This run uses the IHP SG13G2 PDK with a modified .lib file. The gates' delay, capacitance and power values were changed, so the results differ from those of the original IHP SG13G2. The other PDK files (.lef, .gds, wire RC) are unchanged.

===== config.mk =====
export PLATFORM = ihp-sg13g2
export DESIGN_NAME = uart_tx_dev
export DESIGN_NICKNAME = d
export VERILOG_FILES = /design/src/rtl/uart_tx_dev_pkg.sv /design/src/rtl/uart_tx_dev_fifo.sv /design/src/rtl/uart_tx_dev.sv
export SDC_FILE = /design/constraint.sdc
export NUM_CORES = 1
export LEC_CHECK = 0
export BUFFER_PORTS_ARGS = -buffer_cell sg13g2_buf_2
export CAP_MARGIN = 20
export CORE_ASPECT_RATIO = 1.1
export CORE_MARGIN = 17
export CORE_UTILIZATION = 50
export CTS_BUF_LIST = sg13g2_buf_8
export CTS_CLUSTER_DIAMETER = 50
export DETAILED_ROUTE_END_ITERATION = 12
export GPL_TIMING_DRIVEN = 0
export LIB_FILES = /design/modified/sg13g2_stdcell_typ_1p20V_25C.lib
export PLACE_DENSITY = 0.72
export SLEW_MARGIN = 10
export SYNTH_ARGS = -nofsm -noshare
export SYNTH_HDL_FRONTEND = slang
export SYNTH_HIERARCHICAL = 1
export SYNTH_SLANG_ARGS = --single-unit

===== constraint.sdc =====
create_clock -name clk -period 8.4 [get_ports clk]
set_clock_uncertainty 0.05 [all_clocks]
set_input_delay 0.42 -clock clk [delete_from_list [all_inputs] [get_ports clk]]
set_output_delay 0.42 -clock clk [all_outputs]
set_load 0.02 [all_outputs]

===== src/rtl/uart_tx_dev_pkg.sv =====
`timescale 1ns/1ps
// Shared definitions for the UART transmitter peripheral: register offsets,
// register bit positions, FSM encoding and a small count helper.
package uart_tx_dev_pkg;

  localparam logic [1:0] ADDR_DATA   = 2'd0;
  localparam logic [1:0] ADDR_STATUS = 2'd1;
  localparam logic [1:0] ADDR_CTRL   = 2'd2;

  localparam int unsigned STAT_BUSY    = 0;
  localparam int unsigned STAT_FULL    = 1;
  localparam int unsigned STAT_EMPTY   = 2;
  localparam int unsigned STAT_OVF     = 3;
  localparam int unsigned STAT_CNT_LSB = 4;

  localparam int unsigned CTRL_TXEN = 0;
  localparam int unsigned CTRL_IE   = 1;

  typedef enum logic [1:0] {
    TX_IDLE  = 2'd0,
    TX_START = 2'd1,
    TX_DATA  = 2'd2,
    TX_STOP  = 2'd3
  } tx_state_e;

  // Four-bit view of the FIFO occupancy, pinned at 15 for deep queues.
  function automatic logic [3:0] sat_count(input logic [31:0] c);
    return (c > 32'd15) ? 4'hF : c[3:0];
  endfunction

endpackage


===== src/rtl/uart_tx_dev_fifo.sv =====
`timescale 1ns/1ps
// Byte-wide synchronous FIFO with first-word fall-through output.
// A pop in the same cycle as a push to a full FIFO frees the slot first.
module uart_tx_fifo #(
  parameter int unsigned FIFO_DEPTH = 8
) (
  input  logic                          clk,
  input  logic                          reset,
  input  logic                          push,
  input  logic                          pop,
  input  logic [7:0]                    din,
  output logic [7:0]                    dout,
  output logic                          full,
  output logic                          empty,
  output logic [$clog2(FIFO_DEPTH):0]   count
);

  localparam int unsigned AW = $clog2(FIFO_DEPTH);
  localparam logic [AW:0] FULL_CNT = (AW+1)'(FIFO_DEPTH);

  logic [7:0]    mem_q [FIFO_DEPTH];
  logic [AW-1:0] wr_ptr_q, wr_ptr_d;
  logic [AW-1:0] rd_ptr_q, rd_ptr_d;
  logic [AW:0]   count_q, count_d;
  logic          do_push, do_pop;

  assign do_pop  = pop && (count_q != '0);
  assign do_push = push && ((count_q != FULL_CNT) || do_pop);

  // Next-state for pointers and occupancy.
  always_comb begin
    wr_ptr_d = wr_ptr_q;
    rd_ptr_d = rd_ptr_q;
    count_d  = count_q;
    if (do_push) wr_ptr_d = wr_ptr_q + AW'(1);
    if (do_pop)  rd_ptr_d = rd_ptr_q + AW'(1);
    case ({do_push, do_pop})
      2'b10:   count_d = count_q + (AW+1)'(1);
      2'b01:   count_d = count_q - (AW+1)'(1);
      default: count_d = count_q;
    endcase
  end

  // Pointer and occupancy registers.
  always_ff @(posedge clk or posedge reset) begin
    if (reset) begin
      wr_ptr_q <= '0;
      rd_ptr_q <= '0;
      count_q  <= '0;
    end else begin
      wr_ptr_q <= wr_ptr_d;
      rd_ptr_q <= rd_ptr_d;
      count_q  <= count_d;
    end
  end

  // Storage array; contents are don't-care while unoccupied.
  always_ff @(posedge clk) begin
    if (do_push) mem_q[wr_ptr_q] <= din;
  end

  assign dout  = mem_q[rd_ptr_q];
  assign full  = (count_q == FULL_CNT);
  assign empty = (count_q == '0);
  assign count = count_q;

endmodule


===== src/rtl/uart_tx_dev.sv =====
`timescale 1ns/1ps
// Memory-mapped 8N1 UART transmitter: register slots for DATA/STATUS/CTRL,
// a byte FIFO, and a bit-serialising FSM driving txd.
module uart_tx_dev
  import uart_tx_dev_pkg::*;
#(
  parameter int unsigned CLKS_PER_BIT = 2604,
  parameter int unsigned FIFO_DEPTH   = 8
) (
  input  logic        clk,
  input  logic        reset,
  input  logic [1:0]  PrAddr,
  input  logic        WE,
  input  logic [31:0] DataIn,
  output logic [31:0] DataOut,
  output logic        InterruptRequest,
  output logic        txd
);

  localparam int unsigned AW = $clog2(FIFO_DEPTH);
  localparam int unsigned BW = $clog2(CLKS_PER_BIT);
  localparam logic [BW-1:0] BAUD_LAST = BW'(CLKS_PER_BIT - 1);

  logic          txen_q, txen_d;
  logic          ie_q, ie_d;
  logic          ovf_q, ovf_d;
  tx_state_e     state_q, state_d;
  logic [BW-1:0] baud_q, baud_d;
  logic [2:0]    bit_cnt_q, bit_cnt_d;
  logic [7:0]    shift_q, shift_d;
  logic          txd_q, txd_d;

  logic          wr_data, wr_ctrl, bit_done;
  logic          fifo_pop, fifo_full, fifo_empty;
  logic [7:0]    fifo_dout;
  logic [AW:0]   fifo_count;
  logic          unused_data_bits;

  assign wr_data  = WE && (PrAddr == ADDR_DATA);
  assign wr_ctrl  = WE && (PrAddr == ADDR_CTRL);
  assign bit_done = (baud_q == BAUD_LAST);
  assign unused_data_bits = ^DataIn[31:8];

  uart_tx_fifo #(.FIFO_DEPTH(FIFO_DEPTH)) u_fifo (
    .clk   (clk),
    .reset (reset),
    .push  (wr_data),
    .pop   (fifo_pop),
    .din   (DataIn[7:0]),
    .dout  (fifo_dout),
    .full  (fifo_full),
    .empty (fifo_empty),
    .count (fifo_count)
  );

  // CTRL and sticky overflow; a pop in the same cycle makes room, so no overflow.
  always_comb begin
    txen_d = txen_q;
    ie_d   = ie_q;
    ovf_d  = ovf_q;
    if (wr_ctrl) begin
      txen_d = DataIn[CTRL_TXEN];
      ie_d   = DataIn[CTRL_IE];
      ovf_d  = 1'b0;
    end else if (wr_data && fifo_full && !fifo_pop) begin
      ovf_d  = 1'b1;
    end
  end

  // Frame sequencing, baud timing, bit counting and shifting.
  always_comb begin
    state_d   = state_q;
    baud_d    = baud_q;
    bit_cnt_d = bit_cnt_q;
    shift_d   = shift_q;
    fifo_pop  = 1'b0;
    if (state_q != TX_IDLE) baud_d = bit_done ? '0 : baud_q + BW'(1);
    case (state_q)
      TX_IDLE: begin
        baud_d = '0;
        if (txen_q && !fifo_empty) begin
          fifo_pop  = 1'b1;
          shift_d   = fifo_dout;
          bit_cnt_d = '0;
          state_d   = TX_START;
        end
      end
      TX_START: begin
        if (bit_done) state_d = TX_DATA;
      end
      TX_DATA: begin
        if (bit_done) begin
          if (bit_cnt_q == 3'd7) begin
            state_d = TX_STOP;
          end else begin
            shift_d   = {1'b0, shift_q[7:1]};
            bit_cnt_d = bit_cnt_q + 3'd1;
          end
        end
      end
      TX_STOP: begin
        if (bit_done) begin
          if (txen_q && !fifo_empty) begin
            fifo_pop  = 1'b1;
            shift_d   = fifo_dout;
            bit_cnt_d = '0;
            state_d   = TX_START;
          end else begin
            state_d = TX_IDLE;
          end
        end
      end
      default: state_d = TX_IDLE;
    endcase
  end

  // Line level is registered from the next state so txd is glitch-free yet
  // still changes on the same edge as the state.
  always_comb begin
    case (state_d)
      TX_START: txd_d = 1'b0;
      TX_DATA:  txd_d = shift_d[0];
      default:  txd_d = 1'b1;
    endcase
  end

  // All control state; reset forces the line idle high immediately.
  always_ff @(posedge clk or posedge reset) begin
    if (reset) begin
      txen_q    <= 1'b0;
      ie_q      <= 1'b0;
      ovf_q     <= 1'b0;
      state_q   <= TX_IDLE;
      baud_q    <= '0;
      bit_cnt_q <= '0;
      shift_q   <= '0;
      txd_q     <= 1'b1;
    end else begin
      txen_q    <= txen_d;
      ie_q      <= ie_d;
      ovf_q     <= ovf_d;
      state_q   <= state_d;
      baud_q    <= baud_d;
      bit_cnt_q <= bit_cnt_d;
      shift_q   <= shift_d;
      txd_q     <= txd_d;
    end
  end

  // Zero-wait-state register read mux.
  always_comb begin
    DataOut = '0;
    case (PrAddr)
      ADDR_STATUS: begin
        DataOut[STAT_BUSY]           = (state_q != TX_IDLE);
        DataOut[STAT_FULL]           = fifo_full;
        DataOut[STAT_EMPTY]          = fifo_empty;
        DataOut[STAT_OVF]            = ovf_q;
        DataOut[STAT_CNT_LSB +: 4]   = sat_count(32'(fifo_count));
      end
      ADDR_CTRL: begin
        DataOut[CTRL_TXEN] = txen_q;
        DataOut[CTRL_IE]   = ie_q;
      end
      default: DataOut = '0;
    endcase
  end

  assign InterruptRequest = ie_q && fifo_empty && (state_q == TX_IDLE);
  assign txd              = txd_q;

endmodule

===== ihp-sg13g2_excerpts/config.mk =====
# From ihp-sg13g2/config.mk (excerpt)
# A value set with ?= is a default, which the design's own settings replace.
export DONT_USE_CELLS += \
sg13g2_lgcp_1 \
sg13g2_sighold \
sg13g2_slgcp_1 \
sg13g2_dfrbp_2
export CORE_MARGIN ?= 17.5
export PLACE_DENSITY ?= 0.65
export MIN_ROUTING_LAYER    ?= Metal2
export MAX_ROUTING_LAYER    ?= Metal5

===== ihp-sg13g2_excerpts/tech.lef =====
# From ihp-sg13g2/lef/sg13g2_tech.lef (excerpt)
LAYER Metal2
  TYPE ROUTING ;
  DIRECTION VERTICAL ;
  PITCH 0.48 ;
  WIDTH 0.20 ;
END Metal2
LAYER Metal3
  TYPE ROUTING ;
  DIRECTION HORIZONTAL ;
  PITCH 0.42 ;
  WIDTH 0.20 ;
END Metal3
LAYER Metal4
  TYPE ROUTING ;
  DIRECTION VERTICAL ;
  PITCH 0.48 ;
  WIDTH 0.20 ;
END Metal4
LAYER Metal5
  TYPE ROUTING ;
  DIRECTION HORIZONTAL ;
  PITCH 0.42 ;
  WIDTH 0.20 ;
END Metal5
# From ihp-sg13g2/lef/sg13g2_stdcell.lef (excerpt)
SITE CoreSite
  CLASS CORE ;
  SIZE 0.48 BY 3.78 ;
END CoreSite

===== ihp-sg13g2_excerpts/setRC.tcl =====
# From ihp-sg13g2/setRC.tcl (excerpt)
# Resistance in kohm and capacitance in pF, per um of wire. Final timing uses extracted values instead.
set_layer_rc -layer Metal2 -resistance 2.53519E-03 -capacitance 1.69121E-04
set_layer_rc -layer Metal3 -resistance 1.54329E-03 -capacitance 1.82832E-04
set_layer_rc -layer Metal4 -resistance 6.31424E-04 -capacitance 1.66454E-04
set_layer_rc -layer Metal5 -resistance 6.84051E-04 -capacitance 8.57431E-05
set_wire_rc -signal -resistance 2.07259E-03 -capacitance 1.73072E-04
set_wire_rc -clock -resistance 2.48603E-03 -capacitance 1.44812E-04

===== ihp-sg13g2_excerpts/modified/cells.lib =====
/* Modified .lib (not the original IHP SG13G2 values) */
/* An excerpt, not the whole library; the values are the modified ones that the flow read. It holds,
   for a selection of cell families, the type with the most instances after synthesis of run 1. Some
   cells of the worst setup path after synthesis of run 1 are included. Some of that path's arcs
   have their delay table, with only the index points near the path's slews and loads. Where several
   tables fit an arc's edges, the slowest sets its delay; tables that set no delay on this path are
   left out. Further tables are examples, with their first few index points only. Other cells,
   attributes and tables are omitted. */
/* /design/modified/sg13g2_stdcell_typ_1p20V_25C.lib (modified) */
library (sg13g2_stdcell_typ_1p20V_25C) {
  delay_model : table_lookup;
  capacitive_load_unit (1,pf);
  leakage_power_unit : "1pW";
  time_unit : "1ns";
  voltage_unit : "1V";
  nom_voltage : 1.2;
  power_lut_template (POWER_7x7ds1) {
    variable_1 : input_transition_time;
    variable_2 : total_output_net_capacitance;
  }
  lu_table_template (TIMING_DELAY_7x7ds1) {
    variable_1 : input_net_transition;
    variable_2 : total_output_net_capacitance;
  }
  power_lut_template (passive_POWER_7x1ds1) {
    variable_1 : input_transition_time;
  }
  cell (sg13g2_a22oi_1) {
    area : 10.8486;
    cell_leakage_power : 213.852;
    pin (Y) {
      direction : "output";
      function : "!((A1*A2)+(B1*B2))";
      timing () {
        related_pin : "A1";
        timing_sense : negative_unate;
        timing_type : combinational;
        cell_rise (TIMING_DELAY_7x7ds1) {
          index_1 ("0.0186, 0.0966, 0.174");
          index_2 ("0.001, 0.0234");
          values ( \
            "0.0638089, 0.218949", \
            "0.096793, 0.25825", \
            "0.116408, 0.290963" \
          );
        }
      }
    }
    pin (A1) {
      direction : "input";
      capacitance : 0.002576;
    }
    pin (A2) {
      direction : "input";
      capacitance : 0.00256942;
    }
    pin (B1) {
      direction : "input";
      capacitance : 0.00252143;
    }
    pin (B2) {
      direction : "input";
      capacitance : 0.00250277;
    }
  }
  cell (sg13g2_and2_1) {
    area : 9.072;
    cell_leakage_power : 149.995;
    pin (X) {
      direction : "output";
      function : "(A*B)";
      timing () {
        related_pin : "A";
        timing_sense : positive_unate;
        timing_type : combinational;
        cell_rise (TIMING_DELAY_7x7ds1) {
          index_1 ("0.0186, 0.0966");
          index_2 ("0.001, 0.0234");
          values ( \
            "0.119335, 0.243148", \
            "0.177277, 0.302841" \
          );
        }
      }
    }
    pin (A) {
      direction : "input";
      capacitance : 0.00213575;
    }
    pin (B) {
      direction : "input";
      capacitance : 0.00213034;
    }
  }
  cell (sg13g2_buf_1) {
    area : 7.2576;
    cell_leakage_power : 121.349;
    pin (X) {
      direction : "output";
      function : "A";
    }
    pin (A) {
      direction : "input";
      capacitance : 0.00217285;
    }
  }
  cell (sg13g2_buf_8) {
    area : 23.5872;
    pin (X) {
      direction : "output";
      function : "A";
      timing () {
        related_pin : "A";
        timing_sense : positive_unate;
        timing_type : combinational;
        cell_rise (TIMING_DELAY_7x7ds1) {
          index_1 ("0.0186, 0.0966");
          index_2 ("0.001, 0.1872");
          values ( \
            "0.0933036, 0.214947", \
            "0.156443, 0.280051" \
          );
        }
      }
    }
    pin (A) {
      direction : "input";
      capacitance : 0.00822315;
    }
  }
  cell (sg13g2_dfrbpq_1) {
    area : 48.9888;
    cell_leakage_power : 530.937;
    pin (Q) {
      direction : "output";
      function : "IQ";
      timing () {
        related_pin : "CLK";
        timing_sense : non_unate;
        timing_type : rising_edge;
        cell_fall (TIMING_DELAY_7x7ds1) {
          index_1 ("0.0186, 0.0966");
          index_2 ("0.0234, 0.039, 0.0648");
          values ( \
            "0.227939, 0.265667, 0.327936", \
            "0.26907, 0.306947, 0.369184" \
          );
        }
      }
    }
    pin (CLK) {
      direction : "input";
      capacitance : 0.00274198;
      internal_power () {
        rise_power (passive_POWER_7x1ds1) {
          index_1 ("0.0186, 0.0966");
          values ( \
            "0.0129248, 0.0124728" \
          );
        }
      }
    }
    pin (D) {
      direction : "input";
      capacitance : 0.00140542;
    }
    pin (RESET_B) {
      direction : "input";
      capacitance : 0.00503579;
    }
    ff (IQ,IQN) {
      clear : "RESET_B'";
      clocked_on : "CLK";
      next_state : "D";
    }
  }
  cell (sg13g2_inv_1) {
    area : 5.4432;
    cell_leakage_power : 91.3546;
    pin (Y) {
      direction : "output";
      function : "!(A)";
      timing () {
        related_pin : "A";
        timing_sense : negative_unate;
        timing_type : combinational;
        cell_rise (TIMING_DELAY_7x7ds1) {
          index_1 ("0.0186, 0.0966, 0.174");
          index_2 ("0.001, 0.0234");
          values ( \
            "0.0242663, 0.100178", \
            "0.0470034, 0.150307", \
            "0.058362, 0.190015" \
          );
        }
      }
    }
    pin (A) {
      direction : "input";
      capacitance : 0.00286745;
    }
  }
  cell (sg13g2_mux2_1) {
    area : 18.144;
    cell_leakage_power : 187.218;
    pin (X) {
      direction : "output";
      function : "(!S*A0)+(S*A1)";
      timing () {
        related_pin : "S";
        timing_sense : negative_unate;
        timing_type : combinational;
        when : "(A0 * !A1)";
        cell_fall (TIMING_DELAY_7x7ds1) {
          index_1 ("0.0186, 0.0966");
          index_2 ("0.001, 0.0234, 0.039");
          values ( \
            "0.156626, 0.231293, 0.272116", \
            "0.194351, 0.268937, 0.309898" \
          );
        }
      }
      internal_power () {
        related_pin : "S";
        rise_power (POWER_7x7ds1) {
          index_1 ("0.0186, 0.0966");
          index_2 ("0.001, 0.0234, 0.039");
          values ( \
            "0.00953061, 0.00993024, 0.00995911", \
            "0.0094347, 0.00981407, 0.00987539" \
          );
        }
      }
    }
    pin (A0) {
      direction : "input";
      capacitance : 0.00300299;
    }
    pin (A1) {
      direction : "input";
      capacitance : 0.00311538;
    }
    pin (S) {
      direction : "input";
      capacitance : 0.00545433;
    }
  }
  cell (sg13g2_nand2_1) {
    area : 7.2576;
    pin (Y) {
      direction : "output";
      function : "!(A*B)";
      timing () {
        related_pin : "B";
        timing_sense : negative_unate;
        timing_type : combinational;
        cell_rise (TIMING_DELAY_7x7ds1) {
          index_1 ("0.174, 0.3294");
          index_2 ("0.001, 0.0234");
          values ( \
            "0.0712129, 0.181548", \
            "0.0907761, 0.240139" \
          );
        }
      }
    }
    pin (A) {
      direction : "input";
      capacitance : 0.00251076;
    }
    pin (B) {
      direction : "input";
      capacitance : 0.00259096;
    }
  }
  cell (sg13g2_nand3_1) {
    area : 9.072;
    cell_leakage_power : 92.4159;
    pin (Y) {
      direction : "output";
      function : "!(A*B*C)";
      internal_power () {
        related_pin : "C";
        rise_power (POWER_7x7ds1) {
          index_1 ("0.0186, 0.0966");
          index_2 ("0.001, 0.0234");
          values ( \
            "0.00190926, 0.00191894", \
            "0.00173691, 0.00183232" \
          );
        }
      }
    }
    pin (A) {
      direction : "input";
      capacitance : 0.0025054;
    }
    pin (B) {
      direction : "input";
      capacitance : 0.00261826;
    }
    pin (C) {
      direction : "input";
      capacitance : 0.00259188;
    }
  }
  cell (sg13g2_nor2_1) {
    area : 7.2576;
    cell_leakage_power : 111.117;
    pin (Y) {
      direction : "output";
      function : "!(A+B)";
    }
    pin (A) {
      direction : "input";
      capacitance : 0.00255417;
    }
    pin (B) {
      direction : "input";
      capacitance : 0.00245201;
    }
  }
  cell (sg13g2_nor4_2) {
    area : 21.7728;
    pin (Y) {
      direction : "output";
      function : "!(A+B+C+D)";
      timing () {
        related_pin : "C";
        timing_sense : negative_unate;
        timing_type : combinational;
        cell_rise (TIMING_DELAY_7x7ds1) {
          index_1 ("0.0966, 0.174");
          index_2 ("0.001, 0.0468, 0.078");
          values ( \
            "0.160079, 0.545754, 0.802904", \
            "0.182201, 0.579515, 0.836997" \
          );
        }
      }
    }
    pin (A) {
      direction : "input";
      capacitance : 0.00483746;
    }
    pin (B) {
      direction : "input";
      capacitance : 0.00480241;
    }
    pin (C) {
      direction : "input";
      capacitance : 0.00476453;
    }
    pin (D) {
      direction : "input";
      capacitance : 0.00464853;
    }
  }
  cell (sg13g2_o21ai_1) {
    area : 9.072;
    cell_leakage_power : 97.5128;
    pin (Y) {
      direction : "output";
      function : "!((A1+A2)*B1)";
      timing () {
        related_pin : "A1";
        timing_sense : negative_unate;
        timing_type : combinational;
        cell_rise (TIMING_DELAY_7x7ds1) {
          index_1 ("0.0186, 0.0966, 0.174");
          index_2 ("0.001, 0.0234");
          values ( \
            "0.118978, 0.398056", \
            "0.16972, 0.455737", \
            "0.202714, 0.505102" \
          );
        }
      }
    }
    pin (A1) {
      direction : "input";
      capacitance : 0.0034727;
    }
    pin (A2) {
      direction : "input";
      capacitance : 0.00344082;
    }
    pin (B1) {
      direction : "input";
      capacitance : 0.00330592;
    }
  }
  cell (sg13g2_or2_1) {
    area : 9.072;
    cell_leakage_power : 114.895;
    pin (X) {
      direction : "output";
      function : "(A+B)";
    }
    pin (A) {
      direction : "input";
      capacitance : 0.001975;
    }
    pin (B) {
      direction : "input";
      capacitance : 0.0018377;
    }
  }
  cell (sg13g2_or2_2) {
    area : 10.8864;
    pin (X) {
      direction : "output";
      function : "(A+B)";
      timing () {
        related_pin : "A";
        timing_sense : positive_unate;
        timing_type : combinational;
        cell_fall (TIMING_DELAY_7x7ds1) {
          index_1 ("0.0966, 0.174, 0.3294");
          index_2 ("0.001, 0.0468");
          values ( \
            "0.279766, 0.425863", \
            "0.323585, 0.471678", \
            "0.3926, 0.547409" \
          );
        }
      }
    }
    pin (A) {
      direction : "input";
      capacitance : 0.00196487;
    }
    pin (B) {
      direction : "input";
      capacitance : 0.0018269;
    }
  }
  cell (sg13g2_tiehi) {
    area : 7.2576;
    cell_leakage_power : 91.1638;
    pin (L_HI) {
      direction : "output";
      function : "1";
    }
  }
  cell (sg13g2_xnor2_1) {
    area : 14.5152;
    cell_leakage_power : 210.348;
    pin (Y) {
      direction : "output";
      function : "!(A^B)";
      timing () {
        related_pin : "A";
        timing_sense : non_unate;
        timing_type : combinational;
        cell_rise (TIMING_DELAY_7x7ds1) {
          index_1 ("0.0186, 0.0966, 0.174");
          index_2 ("0.001, 0.0234");
          values ( \
            "0.0946492, 0.324362", \
            "0.142572, 0.380334", \
            "0.172342, 0.428679" \
          );
        }
      }
    }
    pin (A) {
      direction : "input";
      capacitance : 0.00680237;
    }
    pin (B) {
      direction : "input";
      capacitance : 0.00615686;
    }
  }
}

The following results are with the modified .lib, not the original.
Cells and area after synthesis of run 1, for the excerpt's cell types
instances and area
  cell type         count  area of all instances (um^2)
  dfrbpq_1          103    5,045.8
  mux2_1            77     1,397.1
  buf_1             28     203.2
  nand3_1           27     244.9
  nand2_1           20     145.2
  nor2_1            20     145.2
  o21ai_1           17     154.2
  inv_1             16     87.1
  and2_1            12     108.9
  buf_8             9      212.3
  xnor2_1           9      130.6
  a22oi_1           8      86.8
  nor4_2            6      130.6
  or2_1             3      27.2
  or2_2             1      10.9
  tiehi             1      7.3
  other types (22)  92     1,484.2
  all cells         449    9,621.5

Cell delays on the worst setup path before layout of run 1
OpenSTA, ideal clock, no wires.

launch
  path type = reg-to-reg
  launch clock arrival = 0.0000 ns

arc by arc
  cell type  pins      transitions   input transition (ns)  fanout  load capacitance (pF)  cell delay (ns)
  dfrbpq_1   CLK to Q  rise to fall  0.0000                 10      0.0266                 0.2258
  nor4_1     B to Y    fall to rise  0.0961                 6       0.0164                 0.4443
  nor2b_1    A to Y    rise to fall  0.4588                 6       0.0139                 0.2349
  nand2_1    B to Y    fall to rise  0.1789                 2       0.0047                 0.0901
  nor2_1     B to Y    rise to fall  0.0669                 9       0.0277                 0.1560
  or2_2      A to X    fall to fall  0.1401                 7       0.0183                 0.3599
  nor4_2     C to Y    fall to rise  0.1053                 3       0.0129                 0.2635
  or3_2      A to X    rise to rise  0.2425                 1       0.0084                 0.3379
  buf_8      A to X    rise to rise  0.0751                 8       0.0440                 0.1675
  mux2_1     S to X    rise to fall  0.0625                 1       0.0014                 0.1793

end of the path
  arrival time = 2.4590 ns
  required time = 8.2158 ns
  setup slack = 5.7567 ns

The following results are with the modified .lib, not the original.
==> results of run 1 <==
[registers in the layout, summed over array words and instances (netlist names)]
name	cells
u_fifo/mem_q	64
baud_q	12
shift_q	8
u_fifo/count	4
bit_cnt_q	3
u_fifo/rd_ptr_q	3
u_fifo/wr_ptr_q	3
state_q	2
ie_q	1
ovf_q	1
txd	1
txen_q	1
[layout make-up]
| class | instances | area share |
|---|---|---|
| Tie cell | 88 | 0.0577 |
| Inverter | 16 | 0.00786 |
| Timing Repair Buffer | 47 | 0.0344 |
| Sequential cell | 103 | 0.456 |
| Clock buffer | 17 | 0.0362 |
| Multi-Input combinational cell | 283 | 0.358 |
| Buffer | 45 | 0.0460 |
| Clock inverter | 9 | 0.00442 |
[logic make-up (layout without fill, tap and decap cells)]
group,Yosys count,count (layout),synth area share
other,2,88,0.00151
muxes,93,93,0.209
AOI/OAI and AO/OA,34,34,0.0347
xor gates and xnor gates,17,17,0.0256
and+or+nand+nor,139,139,0.143
DFF,103,103,0.524
buffers and inverters,61,134,0.0620
[final timing paths]
kind	to
worst max-delay path	u_fifo/mem_q[1][7]
worst min-delay path	ovf_q
worst max register to register	u_fifo/mem_q[1][7]
worst min register to register	shift_q[1]
max in group asynchronous	baud_q[10]
min in group asynchronous	u_fifo/rd_ptr_q[1]
[metal layers]
layer	vias up	track usage	share of wire
Metal1	1901	-	-
Metal3	63	0.108	0.40
Metal5	-	0	0
Metal2	1682	0.221	0.58
Metal4	0	0.00189	0.022
[power by group through the flow]
stage          logic, W  registers (W)  clock network, W
2_1_floorplan  0.000290        0.00113                 0
3_3_place_gp   0.000333        0.00115                 0
3_5_place_dp   0.000361        0.00115                 0
4_1_cts        0.000365        0.00114          0.000357
5_1_grt        0.000394        0.00115          0.000376
6_report       0.000363        0.00114          0.000351
[cell usage after synthesis (6+ instances only)]
library cell / count
xor2_1: 8
buf_8: 9
nor2_1: 20
buf_1: 28
nand2b_1: 7
nand3_1: 27
a21oi_1: 7
and2_1: 12
mux4_1: 16
inv_1: 16
dfrbpq_1: 103
nor2b_1: 8
nand2_1: 20
o21ai_1: 17
xnor2_1: 9
nor4_1: 7
mux2_1: 77
nor4_2: 6
a22oi_1: 8
[metrics by stage]
step                 util  cell area (sq um)  cells  hold WS [ns]
detailed placement  0.578              10600    582         0.286
global placement    0.568              10400    557         0.256
CTS                 0.602              11100    608         0.191
floorplan               -              10200    535         0.242
finish              0.602              11100    608         0.213
global route        0.602              11100    608         0.199
==> impl_metrics.csv, run 1 <==
group,metric,value,unit
setup_path,crit_family,"simple AND/OR/NAND/NOR gates",
route,vias,3646,
die,boundaryPins,71,
logic_synthesis,netlist_area,9620,sq um
route,wl,16600,um
setup_path,r2r-start,"u_fifo/count[0]",
setup_path,path_buf_inv,4,
grt,antenna_found_initial,0,
setup_path,required,8.64,ns
setup_path,crit_path_frequent_cell,"nor4_2",
die,die_w,166,um
route,wl_per_cell,27.3,um
sta,drv_fanout,1,
logic_synthesis,postSynthAreaPerCell,21.4,sq um
power_and_ir_drop,vdd_ir_drop_max,1290,uV
cells_and_area,drive_above_1_share,0.115,
cts,postCtsSetupRepairBufs,0,
min_path,min_path_type,"in -> reg",
setup_path,crit_path_max_fanout,8,
die,coreArea,18400,sq um
die,rows,37,
sta,period_minus_slack,3.90,ns
cells_and_area,multiInputGateArea,3960,sq um
logic_synthesis,yosysSeqAreaShare,0.524,
cells_and_area,regArea,5050,sq um
route,viasPerCell,6.00,
sta,drv_slew,0,
sta,layout_setup_ws,4.50,ns
run_status,failed_checks,"max-fanout violations",
cells_and_area,final_cell_mix,"dfrbpq_1 (103), mux2_1 (77), tiehi (64)",
sta,hold_viol,0,
power_and_ir_drop,p_per_area,167,nW/um^2
grt,grt_pass1_wl,26200,um
grt,grt_usage,0.0786,
grt,grt_pass1_vias,3793,
die,die_y,179,um
die,start_util,0.523,
cells_and_area,antenna_cells,0,
cells_and_area,nNetsFinal,638,
logic_synthesis,synth_seq_cells,103,
placed_design,portBuffers,22,
cells_and_area,synthToLayoutAreaGrowth,15.1,%
power_and_ir_drop,internal_power,0.00153,W
route,wl_metal2,9650,um
logic_synthesis,ys.flop_type,"dfrbpq_1",
setup_path,slowest_stage,"nor4_1",
cts,clkLatencyLatePin,0.42,ns
setup_path,cp.arrival,4.14,ns
sta,setup_viol,0,
route,wl_metal3,6600,um
grt,grt_start_max_net_pins,17,
sta,fmax,0.256,GHz
sta,period_share,0.464,
power_and_ir_drop,pwr-share-comb,0.196,
logic_synthesis,synth_top_area_frac,0.524,
route,drt_first_pass_iters,4,
placed_design,dpl.hpwl,12400,um
die,dieArea,29800,sq um
cts,clkSinkCount,103,
cts,clkTransAtPathRegs,0.06,ns
power_and_ir_drop,pwr-share-seq,0.614,
setup_path,worst_r2r_path_depth,12,
logic_synthesis,netlist_instances,449,
run,drv_cap,0,
logic_synthesis,synth.area.top_cells,"dfrbpq_1 (52%), mux2_1 (15%), mux4_1 (6.3%), nand3_1 (2.5%), buf_8 (2.2%)",
cells_and_area,final_common_cell,"dfrbpq_1",
cts,cts_root_buf,"buf_8",
die,taps,0,
logic_synthesis,yosys_warnings,4,
min_path,hold_depth,2,
setup_path,r2r_slack,4.50,ns
cts,clockBufferDepth,2,
grt,grt-ovfl-total,0,
min_path,hp-start,"WE",
setup_path,worst_path_largest_cell_delay,0.69,ns
setup_path,start_kind,"flip-flop",
placed_design,gp_congestion,0.479,
sta,slew_headroom,0.697,
power_and_ir_drop,clkPwrFrac,0.190,
sta,rsz0062_at_grt,"no",
logic_synthesis,synth.largest_area_cell,"dfrbpq_1",
setup_path,worstSetupPathType,"reg -> reg",
route,ant_nets,0,
cts,cts_buffers,17,
power_and_ir_drop,p_leak,751,nW
route,drt_iter0_markers,205,
cts,htreeDepth,4,
cts,cts-resized-gates,0,
setup_path,path_cells,"nor4_1, nor2b_1, nand2_1, nor4_2, buf_1, or2_2, nor4_2, buf_8, buf_1, nor4_2, buf_8, mux2_1",
setup_path,crit_start,"u_fifo/count[0]",
cells_and_area,fillers,925,
run_status,status,"finished with violations",
power_and_ir_drop,swShare,0.175,
setup_path,crit_cells,12,
sta,tightest_slew,0.761,ns
route,metal4_length,365,um
logic_synthesis,synth_cell_type_count,38,
cts,hold_buffers,0,
sta,setup-tns-final,0,ns
placed_design,pre_cts_ws,4.51,ns
power_and_ir_drop,p_sw,0.000323,W
power_and_ir_drop,power,0.00185,W
route,post-route-drc-count,0,
cts,tritoncts,"done",
setup_path,crit_path_end_kind,"flip-flop",
Note: power is estimated with default switching activity, not from simulation.
==> run 2, diff against run 1 <==
Clock period 8.4 ns to 3.7 ns, I/O delays scaled along.
The following results are with the modified .lib, not the original.
==> impl_metrics.csv, run 2 (synthesized netlist as in run 1, its figures left out) <==
group,metric,value,unit
cts,clkSinkCount,103,
cts,clkTransAtPathRegs,0.06,ns
setup_path,worstSetupPathType,"reg -> reg",
route,drt_iter0_markers,206,
power_and_ir_drop,vdd_ir_drop_max,2920,uV
setup_path,crit_cells,12,
power_and_ir_drop,p_per_area,378,nW/um^2
setup_path,crit_path_end_kind,"flip-flop",
cells_and_area,final_common_cell,"dfrbpq_1",
placed_design,gp_congestion,0.479,
setup_path,crit_path_max_fanout,8,
cts,cts_buffers,17,
cts,htreeDepth,4,
sta,drv_fanout,1,
sta,period_minus_slack,3.37,ns
sta,tightest_slew,0.739,ns
grt,grt_start_max_net_pins,17,
run_status,status,"finished with violations",
die,rows,37,
route,drt_first_pass_iters,4,
setup_path,crit_start,"u_fifo/count[0]",
power_and_ir_drop,p_leak,744,nW
setup_path,worst_r2r_path_depth,12,
setup_path,r2r_slack,0.33,ns
sta,rsz0062_at_grt,"no",
placed_design,placed_cell_area,10600,sq um
setup_path,crit_family,"simple AND/OR/NAND/NOR gates",
sta,period_share,0.911,
setup_path,crit_path_frequent_cell,"nor4_2",
cells_and_area,drive_above_1_share,0.117,
route,wl_metal3,6580,um
min_path,min_path_type,"in -> async",
route,wl_per_cell,27.2,um
die,die_w,166,um
cts,clockBufferDepth,2,
die,coreArea,18400,sq um
setup_path,required,3.94,ns
grt,grt-ovfl-total,0,
cells_and_area,reg.largest.list,"u_fifo/mem_q: 64 flops, baud_q: 12 flops, shift_q: 8 flops",
setup_path,start_kind,"flip-flop",
route,vias,3655,
setup_path,cp.arrival,3.61,ns
cells_and_area,nNetsFinal,643,
setup_path,r2r-start,"u_fifo/count[0]",
die,die_y,179,um
sta,fmax,0.297,GHz
cells_and_area,synthToLayoutAreaGrowth,15.9,%
route,post-route-drc-count,0,
sta,hold_viol,0,
run_status,failed_checks,"max-fanout violations",
cells_and_area,antenna_cells,0,
route,wl,16700,um
grt,antenna_found_initial,0,
die,dieArea,29800,sq um
die,start_util,0.523,
cts,tritoncts,"done",
die,taps,0,
placed_design,dpl.hpwl,12400,um
sta,slew_headroom,0.705,
setup_path,path_buf_inv,4,
route,top_layer,"Metal4",
grt,grt_usage,0.0790,
run,drv_cap,0,
sta,setup-tns-final,0,ns
cells_and_area,final_cell_mix,"dfrbpq_1 (103), mux2_1 (77), tiehi (64)",
grt,grt_pass1_wl,26400,um
sta,drv_slew,0,
cells_and_area,largest-register,"u_fifo/mem_q",
route,metal4_length,317,um
die,boundaryPins,71,
placed_design,portBuffers,22,
setup_path,r2r_end,"u_fifo/mem_q[1][7]",
power_and_ir_drop,power,0.00421,W
setup_path,slowest_stage,"or2_2",
setup_path,path_cells,"nor4_2, nor2b_1, nand2_1, nor2_1, buf_1, or2_2, nor4_2, buf_8, buf_1, nor4_2, buf_8, mux2_1",
route,viasPerCell,5.96,
cells_and_area,fin_util,0.606,
cts,cts_root_buf,"buf_8",
cells_and_area,fin_area,11200,sq um
grt,grt_pass1_vias,3802,
setup_path,worst_path_largest_cell_delay,0.42,ns
route,ant_nets,0,
cells_and_area,fillers,923,
cells_and_area,largest_reg_flops,64,
sta,setup_viol,0,
route,wl_metal2,9800,um
cts,clkLatencyLatePin,0.42,ns
==> run 2: cell count changes in the layout (fill, tap and decap cells not counted) <==
cell / delta
nor4_1: -1
buf_2: +1
dlygate4sd3_1: +3
buf_1: +1
nor4_2: +1
==> run 2: area by class of cell <==
cell class | instances | area [sq um] | share of cell area
Sequential cell | 103 | 5050 | 0.452
Multi-Input combinational cell | 283 | 3980 | 0.356
Tie cell | 88 | 639 | 0.0573
Buffer | 45 | 510 | 0.0457
Timing Repair Buffer | 52 | 446 | 0.0400
Clock buffer | 17 | 401 | 0.0360
Inverter | 16 | 87.1 | 0.00781
Clock inverter | 9 | 49.0 | 0.00439
==> run 2: through the flow <==
step,cells,hold WS (ns),setup WS [ns]
finish,613,0.0648,0.329
global route,613,0.0372,0.0362
CTS,611,0.0468,0.181
detailed placement,582,0.286,-0.190
global placement,557,0.256,0.373
floorplan,535,0.226,1.06
==> run 2: power breakdown <==
group / switching [W] / total (W) / internal [W]
logic: 0.000295 / 0.000831 / 0.000536
clock network: 0.000269 / 0.000798 / 0.000529
registers: 0.000176 / 0.00259 / 0.00241
total: 0.000739 / 0.00421 / 0.00347
==> run 2: metal layers <==
layer / GRT usage / up-vias
Metal1: - / 1911
Metal2: 0.224 / 1684
Metal3: 0.107 / 60
Metal4: 0.00158 / 0
Metal5: 0 / -
==> run 2: worst max path at each step <==
stage	slack (ns)	endpoint
2_1_floorplan	1.06	u_fifo/mem_q[6][0]
3_3_place_gp	0.37	u_fifo/mem_q[6][5]
3_5_place_dp	-0.19	u_fifo/mem_q[1][2]
4_1_cts	0.18	u_fifo/mem_q[1][2]
5_1_grt	0.04	u_fifo/mem_q[1][2]
6_report	0.33	u_fifo/mem_q[1][7]
==> run 2: what timing repair did <==
item / CTS / global route
gates resized for setup: 1 / 1
setup endpoints to repair: 32 / 33
endpoints found under the hold margin: 3 / 0
pin swaps: 0 / 1
hold buffers: 3 / 0
setup buffers: 0 / 2
==> run 3, diff against run 2 <==
Settings changed: CAP_MARGIN 20 to unset, CORE_MARGIN 17 to 20.
The following results are with the modified .lib, not the original.
==> impl_metrics.csv, run 3 (synthesized netlist as in run 1, its figures left out) <==
group,metric,value,unit
run_status,status,"finished with violations",
run_status,failed_checks,"max-fanout violations",
run,drv_cap,0,
cells_and_area,fin_util,0.604,
route,viasPerCell,5.90,
sta,fmax,0.291,GHz
grt,antenna_found_initial,0,
cells_and_area,final_common_cell,"dfrbpq_1",
setup_path,path_cells,"buf_4, buf_1, or3_1, nor4_2, buf_2, or2_2, nor4_2, buf_8, buf_1, nor4_2, buf_8, mux2_1",
cts,clockBufferDepth,2,
sta,rsz0062_at_grt,"no",
die,dieArea,32000,sq um
setup_path,path_buf_inv,6,
setup_path,crit_path_max_fanout,8,
cells_and_area,antenna_cells,0,
cts,clkLatencyLatePin,0.42,ns
placed_design,portBuffers,22,
setup_path,cp.arrival,3.67,ns
cts,cts_root_buf,"buf_8",
placed_design,place_inst,582,
grt,grt_pass1_wl,25700,um
setup_path,worst_path_largest_cell_delay,0.43,ns
cells_and_area,largest_reg_flops,64,
placed_design,dpl.hpwl,12600,um
cells_and_area,stdcell_count,613,
route,wl,16600,um
sta,hold_viol,0,
cells_and_area,regArea,5050,sq um
sta,tightest_slew,0.736,ns
setup_path,slowest_stage,"or3_1",
min_path,min_path_type,"in -> async",
sta,setup_viol,0,
die,die_y,185,um
sta,layout_setup_ws,0.267,ns
route,vias,3619,
cts,clkTransAtPathRegs,0.06,ns
die,start_util,0.521,
cells_and_area,drive_above_1_share,0.117,
setup_path,start_kind,"flip-flop",
setup_path,crit_path_end_kind,"flip-flop",
grt,grt_pass1_vias,3739,
power_and_ir_drop,power,0.00420,W
cts,cts_buffers,17,
placed_design,pre_cts_ws,-0.205,ns
die,boundaryPins,71,
sta,setup-tns-final,0,ns
sta,period_share,0.928,
route,drt_iter0_markers,207,
die,coreArea,18500,sq um
cells_and_area,final_cell_mix,"dfrbpq_1 (103), mux2_1 (77), tiehi (64)",
power_and_ir_drop,vdd_ir_drop_max,3810,uV
cells_and_area,largest-register,"u_fifo/mem_q",
die,die_w,172,um
route,metal4_length,464,um
route,ant_nets,0,
die,taps,0,
sta,slew_headroom,0.706,
power_and_ir_drop,p_leak,755,nW
setup_path,required,3.94,ns
cells_and_area,fillers,904,
cells_and_area,synthToLayoutAreaGrowth,15.9,%
power_and_ir_drop,p_per_area,376,nW/um^2
cells_and_area,reg.largest.list,"u_fifo/mem_q: 64 flops, baud_q: 12 flops, shift_q: 8 flops",
placed_design,gp_congestion,0.469,
sta,drv_slew,0,
setup_path,crit_family,"simple AND/OR/NAND/NOR gates",
route,wl_metal2,9450,um
cts,tritoncts,"done",
route,post-route-drc-count,0,
route,wl_metal3,6710,um
cells_and_area,nNetsFinal,643,
setup_path,crit_path_frequent_cell,"nor4_2",
grt,grt_usage,0.0729,
route,wl_per_cell,27.1,um
grt,grt_start_max_net_pins,17,
sta,drv_fanout,1,
setup_path,worstSetupPathType,"reg -> reg",
grt,grt-ovfl-total,0,
cts,clkSinkCount,103,
route,drt_first_pass_iters,4,
cts,htreeDepth,4,
sta,period_minus_slack,3.43,ns
die,rows,37,
cells_and_area,multiInputGateArea,3980,sq um
[run 3: stage by stage]
step / hold slack [ns] / cell area [sq um]
floorplan: 0.226 / 10200
global placement: 0.254 / 10400
detailed placement: 0.268 / 10600
CTS: 0.0480 / 11100
global route: 0.0453 / 11200
finish: 0.0682 / 11200
[run 3: worst reg2reg max path, stage by stage (launching register included)]
cell,delay (ns)
dfrbpq_1,0.20
buf_4,0.12
buf_1,0.21
or3_1,0.43
nor4_2,0.30
buf_2,0.34
or2_2,0.32
nor4_2,0.13
buf_8,0.19
buf_1,0.27
nor4_2,0.28
buf_8,0.27
mux2_1,0.21
[run 3: worst paths after layout]
kind | cells after the start | slack (ns) | end | startpoint
min reg2reg | 2 | 0.28 | ovf_q | ovf_q
min | 2 | 0.07 | u_fifo/rd_ptr_q[1] | reset
min in group clk | 2 | 0.07 | u_fifo/mem_q[3][7] | DataIn[7]
max | 12 | 0.27 | u_fifo/mem_q[5][4] | baud_q[4]
max in group asynchronous | 4 | 2.52 | shift_q[6] | reset
max reg2reg | 12 | 0.27 | u_fifo/mem_q[5][4] | baud_q[4]
[run 3: layer usage]
| metal | up-vias | GRT usage | part of all wire |
|---|---|---|---|
| Metal5 | - | 0 | 0 |
| Metal3 | 68 | 0.103 | 0.40 |
| Metal2 | 1641 | 0.197 | 0.57 |
| Metal1 | 1910 | - | - |
| Metal4 | 0 | 0.00213 | 0.028 |
[run 3: report_power, final]
| group | switching [W] | internal [W] | total [W] |
|---|---|---|---|
| combinational | 0.000285 | 0.000535 | 0.000821 |
| clock | 0.000268 | 0.000528 | 0.000797 |
| sequential | 0.000170 | 0.00241 | 0.00258 |
[run 3: what timing repair did]
action                                 4_1_cts  5_1_grt
setup endpoints to repair                   43       40
resized for setup                            1        1
setup buffers                                0        2
pin swaps                                    0        1
endpoints found under the hold margin        3        0
hold buffers                                 3        0
[run 3: cell type report]
class	instances	share of cell area
multi-input combinational	283	0.356
clock inverter	9	0.00439
sequential	103	0.452
tie	88	0.0573
inverter	16	0.00781
clock buffer	17	0.0360
buffer	45	0.0457
timing repair buffer	52	0.0400
